===== config.mk =====
export PLATFORM = ihp-sg13g2
export DESIGN_NAME = serial_adder
export DESIGN_NICKNAME = d
export VERILOG_FILES = /design/src/rtl/serial_adder.sv
export SDC_FILE = /design/constraint.sdc
export NUM_CORES = 1
export LEC_CHECK = 0
export ABC_AREA = 1
export BUFFER_PORTS_ARGS = -buffer_cell sg13g2_buf_2
export CAP_MARGIN = 20
export CORE_MARGIN = 30
export CORE_UTILIZATION = 60
export CTS_CLUSTER_DIAMETER = 40
export CTS_CLUSTER_SIZE = 4
export DETAILED_ROUTE_END_ITERATION = 8
export GPL_ROUTABILITY_DRIVEN = 0
export HOLD_SLACK_MARGIN = 0.1
export PLACE_DENSITY = 0.91
export SETUP_SLACK_MARGIN = 0.02
export SLEW_MARGIN = 20
export SYNTH_ARGS = -nofsm -noshare
export SYNTH_HDL_FRONTEND = slang
export SYNTH_SLANG_ARGS = --single-unit

===== constraint.sdc =====
create_clock -name clk -period 1.4 [get_ports clk]
set_input_delay 0.21 -clock clk [delete_from_list [all_inputs] [get_ports clk]]
set_output_delay 0.21 -clock clk [all_outputs]
set_load 0.1 [all_outputs]

===== src/rtl/serial_adder.sv =====
// serial_adder: bit-serial adder, one full-adder slice per clock, LSB first.
// Operand pair enters over a valid/ready handshake; sum and carry-out leave over a second one.
module serial_adder #(
  parameter int WIDTH = 8
) (
  input  logic             clk,
  input  logic             rst,
  input  logic             in_valid,
  output logic             in_ready,
  input  logic [WIDTH-1:0] a,
  input  logic [WIDTH-1:0] b,
  input  logic             cin,
  output logic             out_valid,
  input  logic             out_ready,
  output logic [WIDTH-1:0] sum,
  output logic             cout
);
  // state | meaning
  // IDLE  | waiting for an operand pair, in_ready=1
  // RUN   | one bit slice per cycle, exactly WIDTH cycles
  // DONE  | result presented, out_valid=1 until out_ready
  localparam int CW = $clog2(WIDTH) + 1;
  localparam logic [CW-1:0] LAST = CW'(WIDTH - 1);

  typedef enum logic [1:0] {S_IDLE, S_RUN, S_DONE} state_t;

  state_t           r_state;
  state_t           w_state_nxt;
  logic [WIDTH-1:0] r_a_sr;
  logic [WIDTH-1:0] r_b_sr;
  logic             r_carry;
  logic [CW-1:0]    r_cnt;
  logic [WIDTH-1:0] r_sum;
  logic             r_cout;

  logic             w_s;
  logic             w_carry_nxt;
  logic             w_last;
  logic [WIDTH-1:0] w_sum_nxt;

  assign w_s         = r_a_sr[0] ^ r_b_sr[0] ^ r_carry;
  assign w_carry_nxt = (r_a_sr[0] & r_b_sr[0]) | (r_a_sr[0] & r_carry) | (r_b_sr[0] & r_carry);
  assign w_last      = (r_cnt == LAST);

  // Only the upper WIDTH-1 collected bits need storage; the newest bit joins on the final edge.
  generate
    if (WIDTH == 1) begin : g_one
      assign w_sum_nxt = w_s;
    end else begin : g_multi
      logic [WIDTH-2:0] r_sum_sr;
      always_ff @(posedge clk) begin
        if (rst) begin
          r_sum_sr <= '0;
        end else if (r_state == S_RUN) begin
          r_sum_sr <= w_sum_nxt[WIDTH-1:1];
        end
      end
      assign w_sum_nxt = {w_s, r_sum_sr};
    end
  endgenerate

  always_ff @(posedge clk) begin
    if (rst) begin
      r_state <= S_IDLE;
    end else begin
      r_state <= w_state_nxt;
    end
  end

  always_comb begin
    w_state_nxt = r_state;
    case (r_state)
      S_IDLE:  if (in_valid)  w_state_nxt = S_RUN;
      S_RUN:   if (w_last)    w_state_nxt = S_DONE;
      S_DONE:  if (out_ready) w_state_nxt = S_IDLE;
      default: w_state_nxt = S_IDLE;
    endcase
  end

  always_ff @(posedge clk) begin
    if (rst) begin
      r_a_sr  <= '0;
      r_b_sr  <= '0;
      r_carry <= 1'b0;
      r_cnt   <= '0;
      r_sum   <= '0;
      r_cout  <= 1'b0;
    end else begin
      case (r_state)
        S_IDLE: begin
          if (in_valid) begin
            r_a_sr  <= a;
            r_b_sr  <= b;
            r_carry <= cin;
            r_cnt   <= '0;
          end
        end
        S_RUN: begin
          r_a_sr  <= r_a_sr >> 1;
          r_b_sr  <= r_b_sr >> 1;
          r_carry <= w_carry_nxt;
          r_cnt   <= r_cnt + CW'(1);
          if (w_last) begin
            r_sum  <= w_sum_nxt;
            r_cout <= w_carry_nxt;
          end
        end
        default: ;
      endcase
    end
  end

  assign in_ready  = (r_state == S_IDLE);
  assign out_valid = (r_state == S_DONE);
  assign sum       = r_sum;
  assign cout      = r_cout;

endmodule


Yosys cells after proc, flatten, opt, wreduce, memory -nomap -nowiden
Index checks and enable logic that the tools add are counted.

$add $sub $neg: 1. Equal/unequal tests: 6. Muxes and demuxes: 12. Bitwise operators: 7. Reduce and logical (&&, ||, !) cells: 5.

Operators by type and width (number): 8-bit case mux with 2 select lines (2); 8-bit 2-to-1 mux (2); 4-bit case mux with 2 select lines (1); 2-bit 2-to-1 mux (3); 2-bit case mux with 3 select lines (1); 4-bit by 1-bit adder with 4-bit output, second input constant (1); 4-bit by 3-bit == test with 1-bit output, second input constant (1); 4-bit 2-to-1 mux (1); 2-bit != test, second input constant (2); 2-bit AND reduction (2); 1-bit bitwise AND (3); 3-bit AND reduction (1); 2-bit by 1-bit == test with 1-bit output, second input constant (1); 2-bit == test, second input constant (1); 2-bit logical NOT (1); 2-bit by 1-bit != test with 1-bit output, second input constant (1); 1-bit bitwise OR (2); 1-bit case mux with 2 select lines (1); 2-bit nonzero test (1); 1-bit bitwise XOR (2); 1-bit 2-to-1 mux (1).

Register bits after elaboration: 39. Input port bits: 21.

Logic depth before layout (Yosys ltp)
Gate-level depths: netlist (run 1).

Word-level depth: 4. Gate-level depth with buffers: 7.

Worst setup path after synthesis (run 1)
No wires, ideal clock.

Path kind: register to register. Start point: reg r_state[0]. End point: reg r_a_sr[7]. Library setup time: 0.123 ns. Data arrival time: 1.240 ns. Setup slack: 0.037 ns. Cell stages (with the launch flop): 6. Period minus slack after synthesis: 1.363 ns. Path through: dfrbpq_1 nor2_1 nand2_1 inv_1 nand2_1 a21oi_1.

Longest elaborated chain between the ends: 3.

RTL lines: from (decl) (line 27) `state_t r_state;`; from (signal assigned) (line 66) `r_state <= w_state_nxt;`; 2-bit logical NOT (*); named net in_ready (line 9) `output logic in_ready,`; 2-bit != test (no source line) or 2-bit nonzero test (tied branches); 2-bit AND reduction (no source line); to (signal assigned) (line 99) `r_a_sr <= r_a_sr >> 1;`; to (decl) (line 29) `logic [WIDTH-1:0] r_a_sr;`.

The timed path passes the listed nets; every way through them passes the cells marked *. A chain may end at the register's enable or synchronous reset.

Worst setup path in the final report (run 1)
Start point: reg r_state[0]. End point: reg r_sum[1] (netlist: sum[1]).

Longest elaborated chain between the ends: 2.

RTL lines: 2-bit by 1-bit == test with 1-bit output (line 89) `case (r_state)`; 2-bit AND reduction (no source line); to (signal assigned) (line 104) `r_sum <= w_sum_nxt;`; to (decl) (line 33) `logic [WIDTH-1:0] r_sum;`.

Every way passes these cells.

==> results of run 1 <==
## registers in the layout, indices dropped and copies added, names as in the netlist
signal / flops
cout: 1
r_b_sr: 8
sum: 8
r_carry: 1
g_multi.r_sum_sr: 7
r_cnt: 4
r_state: 2
r_a_sr: 8
## routing by layer
layer | track usage | up-vias
Metal1 | - | 877
Metal2 | 0.116 | 650
Metal3 | 0.0732 | 27
Metal4 | 0 | 0
Metal5 | 0 | -
## cells by family after synthesis
family                 count (synthesis)  synth area share
AND/OR/NAND/NOR                       82             0.193
AO/OA/AOI/OAI                         65             0.175
flip-flops                            39             0.569
buffers and inverters                 27            0.0518
XOR/XNOR                               2           0.00864
other                                  1           0.00216
## power by group through the flow
stage / combinational (mW) / sequential (mW) / clock (mW)
finish: 0.179 / 1.60 / 0.481
CTS: 0.178 / 1.60 / 0.497
detailed placement: 0.176 / 1.61 / 0
global route: 0.204 / 1.60 / 0.529
global placement: 0.172 / 1.61 / 0
floorplan: 0.126 / 1.61 / 0
## area by class of cell
class / count / area share
flip-flops and latches: 39 / 0.465
multi-input cells: 149 / 0.308
repair buffers: 50 / 0.102
tie cells: 39 / 0.0688
clock buffers: 9 / 0.0318
inverters: 17 / 0.0229
clock inverters: 1 / 0.00132
## cell usage in the layout, fill, tap and decap left out, drive strengths merged
master  synthesis  routed
a21oi          40      40
buf            10      59
dfrbpq         39      39
inv            17      18
nand2          25      25
nand2b          4       4
nand3           5       5
nor2           29      29
nor2b          17      17
nor3            2       2
o21ai          25      25
tiehi           1      39
xnor2           2       2
## synthesized netlist by cell type
| master | number |
|---|---|
| nor2_1 | 28 |
| dfrbpq_1 | 39 |
| tiehi | 1 |
| nand2_1 | 25 |
| inv_2 | 1 |
| o21ai_1 | 25 |
| nor3_1 | 2 |
| nor2b_1 | 17 |
| buf_2 | 4 |
| buf_1 | 6 |
| inv_1 | 16 |
| nand2b_1 | 4 |
| xnor2_1 | 2 |
| nand3_1 | 5 |
| a21oi_1 | 40 |
| nor2_2 | 1 |
## per-stage QoR
step           setup WS (ns)   util  cells  power [mW]  area, um^2
3_3_place_gp           0.348  0.744    294        1.78        3980
3_5_place_dp           0.302  0.744    294        1.79        3980
2_1_floorplan         0.0372      -    254        1.73        3640
6_report               0.269  0.769    304        2.26        4110
4_1_cts                0.279  0.769    304        2.27        4110
5_1_grt                0.158  0.769    304        2.33        4110
## worst reg2reg max path: stages (launching register included)
cell	delay (ns)
dfrbpq_1	0.21
inv_1	0.06
nor2_2	0.14
buf_1	0.18
buf_1	0.17
nand2_1	0.10
o21ai_1	0.11
nor2_1	0.05
## worst paths after layout
path              depth (start not counted)  slack [ns]             endpoint           startpoint
hold reg to reg                           2        0.29  g_multi.r_sum_sr[4]  g_multi.r_sum_sr[4]
setup / recovery                          7        0.27               sum[1]           r_state[0]
hold / removal                            2        0.14           r_state[1]                  rst
setup reg to reg                          7        0.27               sum[1]           r_state[0]
==> run_results.csv, run 1 <==
group,metric,value,unit
status,status,"finished clean",
grt,grt_pass1_vias,1585,
synthesis,yosysUniqueCellTypes,16,
clock_tree,ctsRootBufferMaster,"buf_4",
clock_tree,postCtsSetupBuffers,0,
timing,whs,0.143,ns
route,drtIter0Drc,64,
floorplan,initial_core_util,0.629,
setup_path,crit_chain,"inv_1 -> nor2_2 -> buf_1 -> buf_1 -> nand2_1 -> o21ai_1 -> nor2_1",
setup_path,worst_ep_required_time,1.50,ns
pwr,vdd_drop_max,3650,uV
route,drc,0,
pwr,p_sw_frac,0.166,
pwr,pwr-share-seq,0.707,
route,postRouteAntennaNets,0,
timing,hold_viol,0,
floorplan,die_w,135,um
pwr,p_clk_frac,0.213,
synthesis,yosys_warnings,1,
grt,antenna_found_initial,0,
setup_path,end_kind,"flop",
setup_path,worst-path-buf-inv,3,
timing,clock_skew,0.00599,ns
setup_path,cpPeakStageDelay,0.21,ns
setup_path,worstPathMaxFanout,7,
floorplan,num_io_pins,32,
grt,grt_pass1_wl,9220,um
setup_path,start_kind,"flop",
floorplan,die_h,135,um
place,post-dp-hpwl,4550,um
route,wl_metal4,177,um
pwr,power_leakage,96.2,nW
route,wl_metal3,2560,um
synthesis,syn-cell-area,3360,um^2
setup_path,cp_top_family,"buffers and inverters",
synthesis,synthDominantCellAreaShare,0.569,
clock_tree,cts.repair.resized,0,
setup_path,critPathArrivalTime,1.23,ns
timing,max_slew_margin,0.909,
layout,filler_cell_count,246,
timing,rsz0062_at_grt,"no",
synthesis,post-synth-top-area-cell,"dfrbpq_1",
place,io_buffers,31,
clock_tree,clkSinkCount,39,
layout,drive_above_1_share,0.138,
setup_path,cp_slowest_cell,"dfrbpq_1",
clock_tree,clock_latency,0.22,ns
synthesis,ys_seq_elements,39,
timing,setup-tns-final,0,ns
layout,multi_input_area,1270,um^2
pwr,p_int,1.88,mW
route,wl_metal2,3050,um
grt,grt_max_degree,9,
route,viasPerCell,5.11,
timing,drv_fanout,0,
layout,nets,326,
clock_tree,clockBufferDepth,2,
floorplan,die_area,18200,um^2
timing,fmax,0.884,GHz
pwr,p_comb_frac,0.079,
setup_path,crit_top_cell,"buf_1",
layout,antenna_cells,0,
timing,min_period,1.13,ns
clock_tree,cts_tree,"built",
timing,worst_slew_pin_slew,0.228,ns
timing,fin_crit_sh,0.808,
setup_path,worstSetupPathType,"flop to flop",
clock_tree,clk_pin_slew,0.04,ns
route,drtPass1Iterations,4,
min_path,hold_path.class,"input pin to flop",
timing,setup_viol,0,
floorplan,nWellTaps,0,
floorplan,coreArea,5340,um^2
pwr,powerDensity,549,nW/um^2
timing,slew_viol_final,0,
synthesis,avgSynthCellArea,15.6,um^2
clock_tree,cts_inserted_buffers,9,
flow_run,maxCapViolCount,0,
route,wl,5790,um
synthesis,synth.area.top_cells,"dfrbpq_1, a21oi_1, o21ai_1, nor2_1, nand2_1",
clock_tree,htreeDepth,3,
route,top_layer,"Metal4",
grt,overflow,0,
layout,area_delta_synth_final,22.4,%
synthesis,ys_seq_area_frac,0.569,
floorplan,row_count,19,
layout,regArea,1910,um^2
grt,gr-usage-all-layers,0.0462,
pwr,p_switching,374,uW
route,vias,1554,
synthesis,syn_inst,216,
clock_tree,hold_buffers,0,
route,routedWlPerCell,19.0,um
Power figures use the tool's default switching activity.
==> inputs of run 2 (changes only) <==
--- a/config.mk
+++ b/config.mk
@@ -5,17 +5,17 @@
 export SDC_FILE = /design/constraint.sdc
 export NUM_CORES = 1
 export LEC_CHECK = 0
-export ABC_AREA = 1
+export ABC_AREA = 0
 export BUFFER_PORTS_ARGS = -buffer_cell sg13g2_buf_2
 export CAP_MARGIN = 20
 export CORE_MARGIN = 30
-export CORE_UTILIZATION = 60
+export CORE_UTILIZATION = 56
 export CTS_CLUSTER_DIAMETER = 40
 export CTS_CLUSTER_SIZE = 4
 export DETAILED_ROUTE_END_ITERATION = 8
 export GPL_ROUTABILITY_DRIVEN = 0
 export HOLD_SLACK_MARGIN = 0.1
-export PLACE_DENSITY = 0.91
+export PLACE_DENSITY = 0.86
 export SETUP_SLACK_MARGIN = 0.02
 export SLEW_MARGIN = 20
 export SYNTH_ARGS = -nofsm -noshare
==> constraint.sdc (replaced) <==
create_clock -name clk -period 1.05 [get_ports clk]
set_input_delay 0.1575 -clock clk [delete_from_list [all_inputs] [get_ports clk]]
set_output_delay 0.1575 -clock clk [all_outputs]
set_load 0.1 [all_outputs]
==> run_results.csv, run 2 <==
group,metric,value,unit
layout,fin_area,4310,um^2
min_path,hold_path.class,"input pin to flop",
grt,grt_pass1_wl,9720,um
clock_tree,clock_latency,0.22,ns
floorplan,num_io_pins,32,
setup_path,worstSetupPathType,"flop to primary output",
grt,grt_max_degree,9,
timing,rsz0062_at_grt,"no",
synthesis,netlist_top_cells_count,"dfrbpq_1, nor2_1, nand2_1, a21oi_1",
setup_path,worst-path-buf-inv,3,
setup_path,worstPathMaxFanout,5,
floorplan,die_area,19500,um^2
route,vias,1550,
floorplan,die_h,139,um
setup_path,critPathArrivalTime,0.82,ns
grt,antenna_found_initial,0,
pwr,power_leakage,127,nW
synthesis,syn-cell-area,3540,um^2
setup_path,cp_top_family,"buffers and inverters",
pwr,powerDensity,693,nW/um^2
floorplan,nWellTaps,0,
route,routedWlPerCell,20.9,um
route,postRouteAntennaNets,0,
layout,nets,317,
clock_tree,clkSinkCount,39,
route,drc,0,
layout,filler_cell_count,287,
synthesis,synth.area.top_cells,"dfrbpq_1, mux2_1, nor2_1, nand2_1, a21oi_1",
synthesis,yosysUniqueCellTypes,24,
timing,min_period,0.979,ns
timing,finalWorstSetupSlack,0.0709,ns
floorplan,initial_core_util,0.591,
floorplan,coreArea,5990,um^2
layout,final_cell_count_no_fill,295,
timing,fmax,1.02,GHz
setup_path,end_kind,"primary output",
synthesis,yosysMostFrequentCell,"dfrbpq_1",
route,viasPerCell,5.25,
synthesis,synthDominantCellAreaShare,0.540,
synthesis,ys_seq_area_frac,0.540,
layout,final_cell_mix,"tiehi, dfrbpq_1, nand2_1, nor2_1, buf_2",
timing,setup_viol,0,
clock_tree,htreeDepth,3,
setup_path,crit_top_cell,"buf_8",
grt,overflow,0,
grt,gr-usage-all-layers,0.0450,
layout,antenna_cells,0,
floorplan,die_w,139,um
place,dpl_cell_area,4060,um^2
timing,clock_skew,0.00361,ns
route,drtIter0Drc,69,
timing,max_slew_margin,0.902,
synthesis,synth_top_flop_cell,"dfrbpq_1",
place,post-dp-hpwl,4730,um
pwr,vdd_drop_max,9720,uV
clock_tree,ctsRootBufferMaster,"buf_4",
pwr,power,2.99,mW
clock_tree,cts_tree,"built",
grt,grt_pass1_vias,1565,
floorplan,row_count,20,
timing,slew_viol_final,0,
synthesis,post-synth-top-area-cell,"dfrbpq_1",
synthesis,ys_seq_elements,39,
timing,drv_fanout,0,
clock_tree,clk_pin_slew,0.04,ns
layout,final_common_cell,"tiehi",
place,io_buffers,31,
layout,area_delta_synth_final,21.9,%
place,dp_cells,280,
synthesis,syn_inst,205,
status,status,"finished clean",
route,wl,6160,um
clock_tree,cts_inserted_buffers,9,
place,pre_cts_ws,0.0549,ns
route,drtPass1Iterations,4,
clock_tree,clockBufferDepth,2,
synthesis,yosys_warnings,1,
setup_path,worst_ep_required_time,0.89,ns
setup_path,cp_slowest_cell,"dfrbpq_2",
layout,drive_above_1_share,0.186,
setup_path,start_kind,"flop",
setup_path,crit_chain,"buf_8 -> buf_8 -> nor2b_2 -> buf_8",
synthesis,avgSynthCellArea,17.3,um^2
flow_run,maxCapViolCount,0,
timing,fin_crit_sh,0.932,
setup_path,cpPeakStageDelay,0.20,ns
timing,worst_slew_pin_slew,0.246,ns
timing,hold_viol,0,
-- run 2: changes by cell type after synthesis, moves of 13 or more --
cell / previous run / this run
inv_1: 16 / 3
nor3_1: 2 / 16
mux2_1: 0 / 16
nor2b_1: 17 / 2
a21oi_1: 40 / 22
o21ai_1: 25 / 4
-- run 2: power breakdown --
| part | internal [mW] | switching [mW] |
|---|---|---|
| clock | 0.317 | 0.320 |
| sequential | 2.08 | 0.0261 |
| combinational | 0.109 | 0.136 |
| total | 2.51 | 0.482 |
-- run 2: layer usage --
layer	wire length, um	vias to the layer above	GRT usage
Metal5	0	-	0
Metal4	69	0	0
Metal3	2660	14	0.0687
Metal2	3430	677	0.117
Metal1	-	859	-
-- run 2: cell families after synthesis --
logic type | share of synthesized area
multiplexers | 0.0821
other | 0.00205
AND/OR/NAND/NOR | 0.217
flip-flops | 0.540
AO/OA/AOI/OAI | 0.0933
buffers and inverters | 0.0574
XOR/XNOR | 0.00821
-- run 2: final cells by class --
class / instances / area [um^2] / area share
tie cells: 39 / 283 / 0.0656
flip-flops and latches: 39 / 1910 / 0.443
clock buffers: 9 / 131 / 0.0303
clock inverters: 1 / 5.44 / 0.00126
inverters: 3 / 16.3 / 0.00379
repair buffers: 55 / 541 / 0.125
multi-input cells: 149 / 1420 / 0.330
-- run 2: repair_timing --
item	4_1_cts	5_1_grt
hold buffers	0	0
resized for setup	7	6
pin swaps	0	2
setup endpoints to repair	2	17
setup buffers	0	5
-- run 2: final timing paths --
path	start	to	slack, ns	cells past startpoint
worst min register to register	sum[4]	sum[4]	0.30	2
worst min-delay path	rst	g_multi.r_sum_sr[6]	0.12	2
worst max-delay path	r_state[1]	out_valid	0.07	4
worst max register to register	r_state[1]	r_a_sr[4]	0.10	5
-- run 2: per-stage QoR --
step	hold WS (ns)	util	TNS (ns)
after global routing	0.108	0.720	0
after CTS	0.110	0.708	0
after global placement	0.285	0.678	0
final	0.119	0.720	0
after detailed placement	0.292	0.678	0
after floorplan	0.273	-	-0.0174
==> inputs of run 3 (changes only) <==
--- a/config.mk
+++ b/config.mk
@@ -5,17 +5,16 @@
 export SDC_FILE = /design/constraint.sdc
 export NUM_CORES = 1
 export LEC_CHECK = 0
-export ABC_AREA = 0
 export BUFFER_PORTS_ARGS = -buffer_cell sg13g2_buf_2
 export CAP_MARGIN = 20
 export CORE_MARGIN = 30
-export CORE_UTILIZATION = 56
+export CORE_UTILIZATION = 50
 export CTS_CLUSTER_DIAMETER = 40
 export CTS_CLUSTER_SIZE = 4
 export DETAILED_ROUTE_END_ITERATION = 8
 export GPL_ROUTABILITY_DRIVEN = 0
 export HOLD_SLACK_MARGIN = 0.1
-export PLACE_DENSITY = 0.86
+export PLACE_DENSITY = 0.78
 export SETUP_SLACK_MARGIN = 0.02
 export SLEW_MARGIN = 20
 export SYNTH_ARGS = -nofsm -noshare
==> run_results.csv, run 3 (synthesis results as in run 2) <==
group,metric,value,unit
timing,rsz0062_at_grt,"no",
timing,worst_slew_pin_slew,0.217,ns
pwr,power_leakage,182,nW
layout,filler_cell_count,389,
setup_path,start_kind,"flop",
floorplan,coreArea,6950,um^2
timing,clock_skew,0.00302,ns
clock_tree,cts_tree,"built",
clock_tree,hold_buffers,0,
timing,max_slew_margin,0.914,
timing,min_period,0.970,ns
place,io_buffers,31,
route,drtPass1Iterations,4,
place,pre_cts_ws,0.0772,ns
layout,final_util,0.614,
grt,overflow,0,
grt,grt_max_degree,9,
setup_path,cp_slowest_cell,"dfrbpq_1",
grt,antenna_found_initial,0,
clock_tree,clkSinkCount,39,
layout,area_delta_synth_final,20.6,%
clock_tree,clk_pin_slew,0.04,ns
timing,setup-tns-final,0,ns
setup_path,cpPeakStageDelay,0.19,ns
timing,drv_fanout,0,
place,dp_cells,282,
layout,antenna_cells,0,
floorplan,die_w,144,um
timing,finalWorstSetupSlack,0.0802,ns
flow_run,maxCapViolCount,0,
clock_tree,clock_latency,0.23,ns
clock_tree,htreeDepth,3,
route,drtIter0Drc,59,
grt,grt_pass1_vias,1586,
clock_tree,clockBufferDepth,2,
floorplan,num_io_pins,32,
setup_path,crit_chain,"nand2b_2 -> buf_1 -> mux2_1 -> nor2_1 -> nor3_1",
timing,fmax,1.03,GHz
timing,fin_crit_sh,0.924,
setup_path,critPathArrivalTime,1.06,ns
floorplan,die_h,144,um
route,viasPerCell,5.09,
floorplan,nWellTaps,0,
timing,hold_viol,0,
clock_tree,cts_inserted_buffers,9,
layout,final_cell_count_no_fill,294,
grt,grt_pass1_wl,9670,um
floorplan,die_area,20800,um^2
floorplan,initial_core_util,0.509,
pwr,vdd_drop_max,3410,uV
timing,setup_viol,0,
min_path,hold_path.class,"input pin to flop",
setup_path,worst_ep_required_time,1.14,ns
setup_path,end_kind,"flop",
pwr,power,2.99,mW
timing,slew_viol_final,0,
route,vias,1496,
route,routedWlPerCell,20.6,um
route,wl_metal2,3360,um
clock_tree,ctsRootBufferMaster,"buf_4",
setup_path,worstPathMaxFanout,7,
grt,gr-usage-all-layers,0.0409,
route,wl_metal4,7,um
pwr,powerDensity,702,nW/um^2
layout,final_cell_mix,"dfrbpq_1, tiehi, nand2_1, nor2_1, buf_2",
floorplan,row_count,22,
route,drc,0,
route,wl,6040,um
setup_path,worstSetupPathType,"flop to flop",
route,postRouteAntennaNets,0,
route,wl_metal3,2680,um
place,post-dp-hpwl,4780,um
layout,nets,316,
layout,drive_above_1_share,0.177,
status,status,"finished clean",
-- run 3: through the flow --
stage	hold slack (ns)	instance area (um^2)
after detailed placement	0.285	4070
after global routing	0.135	4270
final	0.142	4270
after floorplan	0.273	3820
after global placement	0.286	4070
after CTS	0.144	4220
-- run 3: layer usage --
metal / global-route usage / vias up / share of wire
Metal1: - / 854 / -
Metal2: 0.104 / 639 / 0.56
Metal3: 0.0641 / 3 / 0.44
Metal4: 0 / 0 / 0.0012
Metal5: 0 / - / 0
-- run 3: worst max-delay path, delay by kind of cell, from the launching register on --
| kind | cells | cell delay, ns |
|---|---|---|
| and+or+nand+nor | 3 | 0.30 |
| DFF | 1 | 0.19 |
| buffers and inverters | 1 | 0.18 |
| muxes | 1 | 0.17 |
-- run 3: timing repair --
action / in CTS / in global routing
pin swaps: 0 / 2
setup endpoints to repair: 2 / 15
gates resized for setup: 2 / 4
setup buffers: 0 / 2
endpoints found under the hold margin: 0 / 0
-- run 3: layout make-up --
| cell class | count | area (um^2) | area share |
|---|---|---|---|
| Clock inverter | 1 | 5.44 | 0.00128 |
| Clock buffer | 9 | 131 | 0.0306 |
| Sequential cell | 39 | 1910 | 0.448 |
| Inverter | 3 | 16.3 | 0.00383 |
| Tie cell | 39 | 283 | 0.0664 |
| Multi-Input combinational cell | 149 | 1420 | 0.334 |
| Timing Repair Buffer | 54 | 495 | 0.116 |
-- run 3: final timing paths --
path,from,end,slack [ns],cells after the start
worst min-delay path,out_ready,r_state[1],0.14,3
worst min register to register,g_multi.r_sum_sr[0],sum[0],0.30,2
worst max-delay path,r_state[1],r_a_sr[6],0.08,5
worst max register to register,r_state[1],r_a_sr[6],0.08,5
-- run 3: power by group --
| part | internal, mW | total (mW) | switching, mW |
|---|---|---|---|
| logic | 0.110 | 0.243 | 0.133 |
| clock network | 0.316 | 0.641 | 0.325 |
| registers | 2.08 | 2.11 | 0.0265 |
